File: config.mk
export PLATFORM = ihp-sg13g2
export DESIGN_NAME = game_clock_timer
export DESIGN_NICKNAME = d
export VERILOG_FILES = /design/src/rtl/game_clock_timer_pkg.sv /design/src/rtl/game_clock_timer_tick_edge_sync.sv /design/src/rtl/game_clock_timer.sv
export SDC_FILE = /design/constraint.sdc
export NUM_CORES = 1
export LEC_CHECK = 0
export ABC_AREA = 0
export BUFFER_PORTS_ARGS = -buffer_cell sg13g2_buf_2
export CAP_MARGIN = 20
export CORE_ASPECT_RATIO = 1.1
export CORE_MARGIN = 22
export CORE_UTILIZATION = 48
export DETAILED_ROUTE_END_ITERATION = 10
export GPL_ROUTABILITY_DRIVEN = 1
export PLACE_DENSITY = 0.82
export SKIP_CTS_REPAIR_TIMING = 1
export SYNTH_ARGS = -nofsm -noshare
export SYNTH_HDL_FRONTEND = slang
export SYNTH_SLANG_ARGS = --single-unit
File: constraint.sdc
create_clock -name clock_in -period 1.2 [get_ports clock_in]
set_input_delay 0.24 -clock clock_in [delete_from_list [all_inputs] [get_ports clock_in]]
set_output_delay 0.24 -clock clock_in [all_outputs]
set_load 0.005 [all_outputs]
File: src/rtl/game_clock_timer_pkg.sv
`default_nettype none
// ============================================================================
//  Module      : game_clock_timer_pkg
//  Description : Shared types, encodings and BCD helpers for the game clock
//                countdown timer (state encoding, MM:SS digit struct,
//                preset split and one-second BCD decrement).
//  Revision    : 1.0  initial release
// ============================================================================
package game_clock_timer_pkg;

    // Timer states; encodings are fixed so display/buzzer logic can decode them.
    typedef enum logic [1:0] {
        ST_IDLE    = 2'd0,
        ST_RUN     = 2'd1,
        ST_PAUSED  = 2'd2,
        ST_EXPIRED = 2'd3
    } state_e;

    // Upper limits of the BCD digits: ones digits and minute tens reach 9,
    // the seconds tens digit reaches 5.
    localparam logic [3:0] C_BCD_NINE = 4'd9;
    localparam logic [3:0] C_BCD_FIVE = 4'd5;

    // Largest representable preset values.
    localparam int unsigned C_MAX_MIN = 32'd99;
    localparam int unsigned C_MAX_SEC = 32'd59;

    // Current MM:SS value, one BCD digit per field, most significant first.
    typedef struct packed {
        logic [3:0] min_tens;
        logic [3:0] min_ones;
        logic [3:0] sec_tens;
        logic [3:0] sec_ones;
    } mmss_t;

    // True when the value reads 00:00.
    function automatic logic mmss_is_zero(input mmss_t v);
        return (v == 16'h0000);
    endfunction

    // True when the value reads 00:01, i.e. the next decrement expires the clock.
    function automatic logic mmss_is_one(input mmss_t v);
        return (v == 16'h0001);
    endfunction

    // Split decimal minutes/seconds into BCD digits at elaboration time.
    // Out-of-range presets are clamped so the digits always stay valid.
    function automatic mmss_t mmss_preset(input int unsigned mins, input int unsigned secs);
        int unsigned m;
        int unsigned s;
        mmss_t       r;
        m = (mins > C_MAX_MIN) ? C_MAX_MIN : mins;
        s = (secs > C_MAX_SEC) ? C_MAX_SEC : secs;
        r.min_tens = 4'(m / 32'd10);
        r.min_ones = 4'(m % 32'd10);
        r.sec_tens = 4'(s / 32'd10);
        r.sec_ones = 4'(s % 32'd10);
        return r;
    endfunction

    // Subtract one second with a BCD borrow chain. 00:00 is returned unchanged,
    // which also guarantees min_tens never underflows.
    function automatic mmss_t mmss_decrement(input mmss_t v);
        mmss_t r;
        r = v;
        if (!mmss_is_zero(v)) begin
            if (v.sec_ones != 4'd0) begin
                r.sec_ones = v.sec_ones - 4'd1;
            end else begin
                r.sec_ones = C_BCD_NINE;
                if (v.sec_tens != 4'd0) begin
                    r.sec_tens = v.sec_tens - 4'd1;
                end else begin
                    r.sec_tens = C_BCD_FIVE;
                    if (v.min_ones != 4'd0) begin
                        r.min_ones = v.min_ones - 4'd1;
                    end else begin
                        r.min_ones = C_BCD_NINE;
                        r.min_tens = v.min_tens - 4'd1;
                    end
                end
            end
        end
        return r;
    endfunction

endpackage
`default_nettype wire

File: src/rtl/game_clock_timer_tick_edge_sync.sv
`default_nettype none
// ============================================================================
//  Module      : tick_edge_sync
//  Description : Two-flop synchronizer for an asynchronous level input plus
//                a rising-edge detector producing a one-cycle pulse in the
//                destination clock domain. Falling edges produce nothing.
//  Revision    : 1.0  initial release
// ============================================================================
module tick_edge_sync (
    input  logic clk_i,
    input  logic rst_ni,
    input  logic async_i,
    output logic rise_o
);

    logic sync1_q;
    logic sync2_q;
    logic hist_q;

    // Metastability filter followed by a one-cycle history of the synced level.
    always_ff @(posedge clk_i or negedge rst_ni) begin
        if (!rst_ni) begin
            sync1_q <= 1'b0;
            sync2_q <= 1'b0;
            hist_q  <= 1'b0;
        end else begin
            sync1_q <= async_i;
            sync2_q <= sync1_q;
            hist_q  <= sync2_q;
        end
    end

    // High for exactly one cycle after each synchronized low-to-high transition.
    assign rise_o = sync2_q & ~hist_q;

endmodule
`default_nettype wire

File: src/rtl/game_clock_timer.sv
`default_nettype none
// ============================================================================
//  Module      : game_clock_timer
//  Description : MM:SS BCD countdown timer for the scoreboard. Converts the
//                divider's slow square wave into one-cycle second ticks and
//                counts down under start/pause/load control, flagging expiry
//                with a level and a one-cycle strobe.
//  Revision    : 1.0  initial release
// ============================================================================
module game_clock_timer
    import game_clock_timer_pkg::*;
#(
    parameter int unsigned START_MIN = 10,
    parameter int unsigned START_SEC = 0
) (
    input  logic       clock_in,
    input  logic       reset_n,
    input  logic       tick_src,
    input  logic       start,
    input  logic       pause,
    input  logic       load,
    output logic [3:0] min_tens,
    output logic [3:0] min_ones,
    output logic [3:0] sec_tens,
    output logic [3:0] sec_ones,
    output logic       running,
    output logic       expired,
    output logic       expired_pulse
);

    // Preset digits resolved at elaboration; used for reset and for load.
    localparam mmss_t C_PRESET = mmss_preset(START_MIN, START_SEC);

    logic   sec_tick;
    state_e state_q;
    mmss_t  value_q;
    mmss_t  value_dec_d;
    logic   running_q;
    logic   expired_q;
    logic   expired_pulse_q;

    tick_edge_sync u_tick_sync (
        .clk_i   (clock_in),
        .rst_ni  (reset_n),
        .async_i (tick_src),
        .rise_o  (sec_tick)
    );

    // Value one second lower, ready for the next tick in RUN.
    assign value_dec_d = mmss_decrement(value_q);

    // Control FSM with BCD counter; status outputs are registered alongside the state.
    always_ff @(posedge clock_in or negedge reset_n) begin
        if (!reset_n) begin
            state_q         <= ST_IDLE;
            value_q         <= C_PRESET;
            running_q       <= 1'b0;
            expired_q       <= 1'b0;
            expired_pulse_q <= 1'b0;
        end else begin
            // The strobe is only ever raised on the cycle that enters EXPIRED.
            expired_pulse_q <= 1'b0;
            if (load) begin
                state_q   <= ST_IDLE;
                value_q   <= C_PRESET;
                running_q <= 1'b0;
                expired_q <= 1'b0;
            end else begin
                case (state_q)
                    ST_IDLE, ST_PAUSED: begin
                        // pause outranks start, so it also holds IDLE/PAUSED.
                        if (!pause && start) begin
                            if (mmss_is_zero(value_q)) begin
                                state_q         <= ST_EXPIRED;
                                expired_q       <= 1'b1;
                                expired_pulse_q <= 1'b1;
                            end else begin
                                state_q   <= ST_RUN;
                                running_q <= 1'b1;
                            end
                        end
                    end
                    ST_RUN: begin
                        // A tick coinciding with pause is deliberately lost.
                        if (pause) begin
                            state_q   <= ST_PAUSED;
                            running_q <= 1'b0;
                        end else if (sec_tick) begin
                            value_q <= value_dec_d;
                            if (mmss_is_one(value_q) || mmss_is_zero(value_q)) begin
                                state_q         <= ST_EXPIRED;
                                running_q       <= 1'b0;
                                expired_q       <= 1'b1;
                                expired_pulse_q <= 1'b1;
                            end
                        end
                    end
                    ST_EXPIRED: begin
                        // Only load leaves EXPIRED; value is already 00:00.
                        state_q <= ST_EXPIRED;
                    end
                    default: begin
                        state_q   <= ST_IDLE;
                        running_q <= 1'b0;
                        expired_q <= 1'b0;
                    end
                endcase
            end
        end
    end

    assign min_tens      = value_q.min_tens;
    assign min_ones      = value_q.min_ones;
    assign sec_tens      = value_q.sec_tens;
    assign sec_ones      = value_q.sec_ones;
    assign running       = running_q;
    assign expired       = expired_q;
    assign expired_pulse = expired_pulse_q;

endmodule
`default_nettype wire
After elaboration in Yosys (flattened, before gate mapping)
Cells that the tools add are included.
{ "totals": {"output_inout_bits": 19, "rom_bits": 0, "mem_count": 0, "latchBits": 0, "register_bits": 24, "mem_bits_rw": 0, "word_cells": 92, "input_bits": 6} }
{ "op_classes": {"shifts": 0, "n_mul": 0, "bitwise": 2, "n_eq_ne": 17, "muxes": 39, "magnitude_cmp": 0, "n_div": 0, "reduce_logical": 19, "add_sub_neg": 4} }
{ "op_table": {"columns": ["operator", "count"], "rows": [
  ["$mux 16", 5],
  ["$mux 1", 18],
  ["$ne 3x3->1 const B", 6],
  ["$eq 16x1->1 const B", 1],
  ["$logic_not 16->1", 1],
  ["$mux 4", 4],
  ["$sub 4x1->4 const B", 4],
  ["$mux 12", 1],
  ["$mux 2", 6],
  ["$reduce_and 6->1", 2],
  ["$reduce_bool 4->1", 3],
  ["$reduce_and 5->1", 2],
  ["$mux 8", 1],
  ["$ne 2x2->1 const B", 4],
  ["$ne 4x4->1 const B", 2],
  ["$reduce_and 7->1", 1],
  ["$pmux 1 s2", 3],
  ["$pmux 2 s3", 1],
  ["$eq 2x2->1 const B", 2],
  ["$reduce_and 4->1", 1],
  ["$reduce_bool 2->1", 2],
  ["$reduce_and 3->1", 1],
  ["$reduce_bool 3->1", 1],
  ["$eq 2x1->1 const B", 1],
  ["8 further kinds", 8]
]} }

Logic depth before layout (Yosys ltp)
Gate-level depths: netlist of the first run.
{ "logic_depth": {"ltp_word": 9, "depth_mapped": 6, "ltp_nobuf": 5} }

By module
Synthesis of the first run repeated with hierarchy kept, for this count alone.
{ "hier_totals": {"hier_cells": 135, "hier_area_um2": 2286.1} }
{ "by_module_without_submodules": {"columns": ["module", "cells_each", "n_inst", "seq_area_each_um2", "area_per_inst_um2"], "rows": [
  ["game_clock_timer", 131, 1, 1028.8, 2126.4],
  ["tick_edge_sync", 4, 1, 147.0, 159.7]
]} }

Least setup slack after synthesis of the first run
OpenSTA, ideal clock, no wires.
{ "synth_timing": {"kind": "reg-to-reg", "start": "register value_q (netlist bit sec_ones[1])", "end": "register value_q (netlist bit min_ones[1])", "slack_ps": -83, "required_time_ps": 1074, "arrival_ps": 1157, "n_path_buf": 1, "setup_ps": 126, "stages_incl_launch_ff": 7, "period_less_slack_ps": 1283, "cell_sequence": "dfrbpq_1 -> or4_1 -> buf_2 -> nor4_2 -> nand3_1 -> or4_1 -> a21oi_1"} }
{ "synth_via": {"elab_chain_cells": 3, "elab_cells_between_ends": 5, "classes_between": "eq/ne: 2; reduce/logical: 3"} }
{ "synth_rtl": {"columns": ["element", "line", "source"], "rows": [
  ["start, declared", "game_clock_timer.sv:36", "mmss_t value_q;"],
  ["start signal, assigned", "game_clock_timer.sv:89", "value_q <= value_dec_d;"],
  ["$logic_not 16->1 / $reduce_bool 4->1 (equally long branches)", "game_clock_timer_pkg.sv:38, game_clock_timer_pkg.sv:67", null],
  ["$ne 2x2->1 (no line)", null, null],
  ["$reduce_and 6->1 (no line) (*)", null, null]
]} }
Every way passes the cells marked *; elsewhere a longest branch is shown, timed or not.
A chain may end at the register's enable or synchronous reset.

Final worst setup path of the first run
{ "layout_timing": {"start": "register value_q (netlist bit sec_ones[0])", "end": "register value_q (netlist bit min_tens[1])"} }
{ "layout_via": {"elab_chain_cells": 3, "elab_cells_between_ends": 5, "classes_between": "eq/ne: 2; reduce/logical: 3"} }
{ "layout_rtl": {"columns": ["element", "line"], "rows": [
  ["$logic_not 16->1 / $reduce_bool 4->1 (equally long branches)", "game_clock_timer_pkg.sv:38, game_clock_timer_pkg.sv:67"],
  ["$ne 2x2->1 (no line)", null],
  ["$reduce_and 7->1 (no line) (*)", null]
]} }
Marked as above.

==> summary.md, run 1 <==
| Metric | Value |
|---|---|
| Fraction of final layout cells with drive strength greater than 1 | `roughly 28%` |
| Routed vias/inst | `just under 6` |
| Initial Utilization | `48.9%` |
| Number of instances in the synthesized netlist | `119` |
| Yosys top cell area share | `56.6%` |
| Number of nets with antenna violations after detailed routing | `0` |
| TritonCTS buffer count | `5` |
| Largest fanout on the critical path | `4` |
| Wire length after detailed routing | `4120 um` |
| Gp weighted congestion | `0.491` |
| Number of antenna violations at the first check in global routing | `0` |
| Ports | `25` |
| Required time at the endpoint of the critical path | `1.29 ns` |
| P per Cell Area | `548 mW/mm2` |
| Critical Path AT | `1.29 ns` |
| Number of warnings reported in the yosys synthesis log | `1` |
| Std-Cell Core Area | `0.00425 mm2` |
| Detailed placer's ending HPWL | `3180 um` |
| Total GRT Usage | `under 10%` |
| Die Height | `113 um` |
| Buffers from clock root to sink, at most | `2` |
| Number of vias in the routed layout | `approximately 1100` |
| Clock insertion delay at the later pin of the skew report | `approximately 0.21 ns` |
| Area of the die | `0.0121 mm2` |
| Tightest Hold Check Type | `primary input to register` |
| Cell area after synthesis | `0.00208 mm2` |
| FP Rows | `18` |
| Library cell with the highest instance count after synthesis | `sg13g2_dfrbpq_1` |
| Transition time at the pin with the least slew margin | `0.220 ns` |
| Min Clock Period, post-route | `about 1.2 ns` |
| Clock slew seen by the registers of the worst setup and hold paths | `0.07 ns` |
| Post-detailed-route DRC marker count | `0` |
| Category of the worst setup path launch point | `register` |
| Worst setup path class | `register to register` |
| Count of inserted antenna diode cells | `0` |
| TritonRoute pass-1 iters | `4` |
| Share of synthesized area occupied by flip-flops and latches | `56.6%` |
| Number of max-fanout violations in the final report | `0` |
| Count of state elements after synthesis | `24` |
| Number of global-route vias before repair | `roughly 1000` |
| Most instantiated cells after synthesis | `sg13g2_dfrbpq_1 (24), sg13g2_nor2_1 (14), sg13g2_nor3_1 (11), sg13g2_a21oi_1 (10)` |
| Final Hold Violating Endpoints | `0` |
| Number of distinct library cells after synthesis | `25` |
| Fraction of the cycle the final worst path needs | `99.2%` |
| Minimum hold slack | `0.111 ns` |
| Crit end category | `register` |
| GRT Residual Overflow | `0` |
| Number of tapcells | `0` |
| Static leakage power | `about 110 nW` |
| Max Transition Viols Final | `0` |
| Global-route wire length before repair | `6380 um` |
| Maximum number of pins on one net before global-route repair | `9` |
| Achievable frequency | `approximately 840 MHz` |
| Number of buffer cells added on primary ports | `24` |
| Post-route cell area | `0.00265 mm2` |
| Standard cell area after detailed placement | `0.00247 mm2` |
| Max-Cap Viols | `0` |
| Slew HR | `91.2%` |
| Largest clock skew in the final design | `0.00983 ns` |
| Wire length per cell | `22.5 um` |
| Total number of H-tree levels | `2` |
| Root buf cell | `sg13g2_buf_2` |
| Main flop type after synthesis | `sg13g2_dfrbpq_1` |
| Overall die width | `between 100 and 150 um` |
| Final nets | `188` |
| Placement-stage worst setup slack | `-0.0166 ns` |
| Post-synthesis net count | `about 130` |
| Unrepaired setup endpoints after global routing | `true` |
| Result of the run | `complete, no violations` |
| Clock Sink Count | `24` |
| Worst-case setup margin in the final layout | `0.00982 ns` |
| Dominant cells by area after synthesis | `sg13g2_dfrbpq_1 (57%), sg13g2_nor2_1 (4.9%), sg13g2_nor3_1 (4.8%), sg13g2_a21oi_1 (4.4%), sg13g2_o21ai_1 (3.9%)` |
| DRC marker count from the first detailed-route iteration | `65` |
| Total of endpoints with negative setup slack in the final report | `0` |
| Area leader, netlist | `sg13g2_dfrbpq_1` |
| Average cell area after synthesis | `17.4 um2` |
| Worst supply voltage drop on vdd | `3.87 mV` |
| Clock tree from TritonCTS | `built` |
| Synthesis-to-layout area growth | `27.5%` |
| Share of the core filled with cells | `62.4%` |
[report_power, final]
group	total [W]	switching, W	internal (W)
logic	0.0000793	0.0000467	0.0000326
registers	0.00109	0.00000472	0.00109
clock network	0.000278	0.000167	0.000111
total	0.00145	0.000219	0.00123
[state kept, by name, indices dropped and copies added, names as in the netlist]
name	count
state_q	2
sec_ones	4
expired_pulse	1
u_tick_sync.hist_q	1
u_tick_sync.sync2_q	1
sec_tens	4
min_tens	4
running	1
min_ones	4
u_tick_sync.sync1_q	1
expired	1
[layout make-up]
| class | count | area, um2 |
|---|---|---|
| Fill cell | 218 | 1600 |
| Sequential cell | 24 | 1190 |
| Multi-Input combinational cell | 83 | 856 |
| Timing Repair Buffer | 59 | 488 |
| Clock buffer | 8 | 67.1 |
| Inverter | 9 | 49.0 |
[routing by layer]
layer   GRT usage [%]  routed length (um)  up-vias
Metal1              -                   -      557
Metal2           13.6                2340      485
Metal3           7.37                1660       29
Metal4              0                 117        0
Metal5              0                   0        -
[per-stage QoR]
stage          instances  power, W  setup TNS, ns
2_1_floorplan        119   0.00115        -0.0980
3_3_place_gp         166   0.00118              0
3_5_place_dp         166   0.00119        -0.0296
4_1_cts              174   0.00146        -0.0972
5_1_grt              183   0.00149         -0.379
6_report             183   0.00145              0
[layout by cell type, fill, tap and decap left out, types with 2 or more instances in the layout]
cell type        instances
sg13g2_a21oi_1           9
sg13g2_and2_1            2
sg13g2_buf_1            29
sg13g2_buf_2            38
sg13g2_dfrbpq_1         18
sg13g2_dfrbpq_2          6
sg13g2_inv_1             9
sg13g2_nand2_1           6
sg13g2_nand2b_1          4
sg13g2_nand3_1           5
sg13g2_nand4_1           2
sg13g2_nor2_1           14
sg13g2_nor2b_1           2
sg13g2_nor3_1           10
sg13g2_nor4_2            4
sg13g2_o21ai_1           9
sg13g2_or4_1             2
sg13g2_xor2_1            4
[cells by family after synthesis]
kind of cell           count (synthesis)  synth area share [%]
XOR/XNOR                               5                  3.50
buffers and inverters                 12                  3.50
AO/OA/AOI/OAI                         20                  9.00
flip-flops                            24                  56.6
multiplexers                           1                 0.874
AND/OR/NAND/NOR                       57                  26.5
[critical path, stage by stage (launching register included)]
cell	delay, ns
sg13g2_dfrbpq_2	0.20
sg13g2_or4_1	0.23
sg13g2_nor4_2	0.17
sg13g2_buf_1	0.13
sg13g2_nand3_1	0.14
sg13g2_o21ai_1	0.13
sg13g2_a21oi_1	0.07
[path summary, 6_finish.rpt]
path | startpoint | endpoint | slack [ns] | cells after the start
setup / recovery | sec_ones[0] | min_tens[1] | 0.01 | 6
hold / removal | tick_src | u_tick_sync.sync1_q | 0.11 | 1
setup reg to reg | sec_ones[0] | min_tens[1] | 0.01 | 6
hold reg to reg | u_tick_sync.sync1_q | u_tick_sync.sync2_q | 0.21 | 0
max in group asynchronous | reset_n | sec_tens[2] | 0.62 | 3
min in group asynchronous | reset_n | sec_ones[3] | 0.23 | 1
(Power assumes the default switching activity.)
==> inputs of run 2 (changes only) <==
--- a/config.mk
+++ b/config.mk
@@ -10,10 +10,10 @@
 export CAP_MARGIN = 20
 export CORE_ASPECT_RATIO = 1.1
 export CORE_MARGIN = 22
-export CORE_UTILIZATION = 48
+export CORE_UTILIZATION = 35
 export DETAILED_ROUTE_END_ITERATION = 10
 export GPL_ROUTABILITY_DRIVEN = 1
-export PLACE_DENSITY = 0.82
+export PLACE_DENSITY = 0.65
 export SKIP_CTS_REPAIR_TIMING = 1
 export SYNTH_ARGS = -nofsm -noshare
 export SYNTH_HDL_FRONTEND = slang
==> summary.md, run 2 (synthesis gave the netlist of run 1 again) <==
| Metric | Value |
|---|---|
| Result of the run | `complete, no violations` |
| Detailed placer's ending HPWL | `3190 um (+0.51%)` |
| Number of tapcells | `0 (unchanged)` |
| Min Clock Period, post-route | `1.20 ns (+0.00721 ns)` |
| Wire length after detailed routing | `4070 um (-1.0%)` |
| Critical Path AT | `1.26 ns (-0.03 ns)` |
| Unrepaired setup endpoints after global routing | `true` |
| Number of buffer cells added on primary ports | `24 (unchanged)` |
| Std-Cell Core Area | `0.00579 mm2 (+36%)` |
| Largest fanout on the critical path | `5 (+1)` |
| Ports | `25 (unchanged)` |
| Number of antenna violations at the first check in global routing | `0 (unchanged)` |
| Required time at the endpoint of the critical path | `1.27 ns (-0.02 ns)` |
| Final nets | `188 (unchanged)` |
| CP cell instances | `or4_1 > nor4_2 > buf_2 > nand3_1 > xor2_1 > nor2_1` |
| Maximum number of pins on one net before global-route repair | `9 (unchanged)` |
| TritonCTS buffer count | `5 (unchanged)` |
| Worst setup path class | `register to register` |
| Buffers from clock root to sink, at most | `2 (unchanged)` |
| Sum of negative setup slack | `0 ns (unchanged)` |
| Overall die width | `117 um (+10%)` |
| Clock insertion delay at the later pin of the skew report | `0.19 ns (-0.02 ns)` |
| Count of inserted antenna diode cells | `0 (unchanged)` |
| Most frequent standard cell in the layout excluding fill and tap cells | `sg13g2_buf_1` |
| Number of max-fanout violations in the final report | `0 (unchanged)` |
| Delay of the slowest cell on the worst path | `0.23 ns (about the same)` |
| Post-detailed-route DRC marker count | `0 (unchanged)` |
| Routed vias/inst | `5.64 (-3.7%)` |
| TritonRoute pass-1 iters | `4 (unchanged)` |
| P per Cell Area | `570 mW/mm2 (+4.2%)` |
| Crit end category | `register` |
| Initial Utilization | `35.8% (-13 points)` |
| Total GRT Usage | `3.97% (-1.1 points)` |
| Gp weighted congestion | `0.517 (+5.2%)` |
| Kind of cell with the highest combined delay on the critical path | `simple AND/OR/NAND/NOR gates` |
| Static leakage power | `206 nW (+81%)` |
| Total number of H-tree levels | `2 (unchanged)` |
| Transition time at the pin with the least slew margin | `0.221 ns (+0.00104 ns)` |
| FP Rows | `21 (+3)` |
| Clock slew seen by the registers of the worst setup and hold paths | `0.05 ns (-0.02 ns)` |
| DRC marker count from the first detailed-route iteration | `59 (-9.2%)` |
| Max-Cap Viols | `0 (unchanged)` |
| Layout Cells excl Fill | `181 (-1.1%)` |
| Area of the die | `0.0147 mm2 (+22%)` |
| Fraction of the cycle the final worst path needs | `99.8% (+0.60 points)` |
| Max Transition Viols Final | `0 (unchanged)` |
| Category of the worst setup path launch point | `register` |
| Achievable frequency | `835 MHz (-0.60%)` |
| Critical-path top delay cell | `sg13g2_or4_1` |
| Largest clock skew in the final design | `0.00319 ns (-0.00664 ns)` |
| Synthesis-to-layout area growth | `27.3%` |
| Tightest Hold Check Type | `primary input to register` |
| Fraction of final layout cells with drive strength greater than 1 | `25.4% (-3.0 points)` |
| GRT Residual Overflow | `0 (unchanged)` |
| Placed Cells incl. Taps | `165 (-0.60%)` |
| Number of vias in the routed layout | `1020 (-4.8%)` |
| Clock tree from TritonCTS | `built` |
| Clock Sink Count | `24 (unchanged)` |
| Post-route cell area | `0.00264 mm2 (-0.21%)` |
| Number of global-route vias before repair | `1024 (-0.87%)` |
| Root buf cell | `sg13g2_buf_4` |
| Global-route wire length before repair | `6420 um (+0.56%)` |
| Worst supply voltage drop on vdd | `5.21 mV (+35%)` |
| Slew HR | `91.2% (about the same)` |
| Wire length per cell | `22.5 um (about the same)` |
| Total of endpoints with negative setup slack in the final report | `0 (unchanged)` |
| Die Height | `125 um (+10%)` |
| Most frequent cells in the layout | `sg13g2_buf_1 (32), sg13g2_buf_2 (28), sg13g2_dfrbpq_1 (18), sg13g2_nor2_1 (13), sg13g2_nor3_1 (11)` |
| Final Hold Violating Endpoints | `0 (unchanged)` |
| Standard cell area after detailed placement | `0.00246 mm2 (-0.37%)` |
| Number of nets with antenna violations after detailed routing | `0 (unchanged)` |
| Crit path buffers/inverters | `1 (unchanged)` |
## run 2: stage by stage
stage	worst slack [ns]	power (W)	hold slack (ns)	utilization, %
detailed placement	-0.0122	0.00119	0.186	42.5
global placement	0.0189	0.00119	0.185	42.5
finish	0.00261	0.00151	0.140	45.6
floorplan	-0.0550	0.00115	0.184	-
CTS	-0.0236	0.00151	0.134	43.9
global route	-0.0777	0.00156	0.125	45.6
## run 2: path summary, 6_finish.rpt
| path | startpoint | to | slack [ns] | cells after the start |
|---|---|---|---|---|
| max | sec_ones[1] | sec_tens[2] | 0.003 | 6 |
| min | tick_src | u_tick_sync.sync1_q | 0.14 | 1 |
| max reg2reg | sec_ones[1] | sec_tens[2] | 0.003 | 6 |
| min reg2reg | u_tick_sync.sync1_q | u_tick_sync.sync2_q | 0.20 | 0 |
| max in group asynchronous | reset_n | sec_tens[3] | 0.62 | 2 |
| min in group asynchronous | reset_n | u_tick_sync.sync1_q | 0.28 | 1 |
## run 2: report_power, final
group | switching [W] | internal, W | total, W
Clock | 0.000166 | 0.000163 | 0.000329
Combinational | 0.0000464 | 0.0000320 | 0.0000783
Sequential | 0.00000444 | 0.00109 | 0.00110
Total | 0.000217 | 0.00129 | 0.00151
## run 2: layout make-up
class / instances / area [um2]
Clock buffer: 6 / 79.8
Sequential cell: 24 / 1190
Inverter: 9 / 49.0
Multi-Input combinational cell: 83 / 847
Fill cell: 363 / 3150
Timing Repair Buffer: 59 / 479
## run 2: metal layers
metal	track usage, %	vias to the layer above	wire (um)
Metal3	6.12	20	1690
Metal2	10.3	446	2270
Metal5	0	-	0
Metal4	0	0	119
Metal1	-	554	-
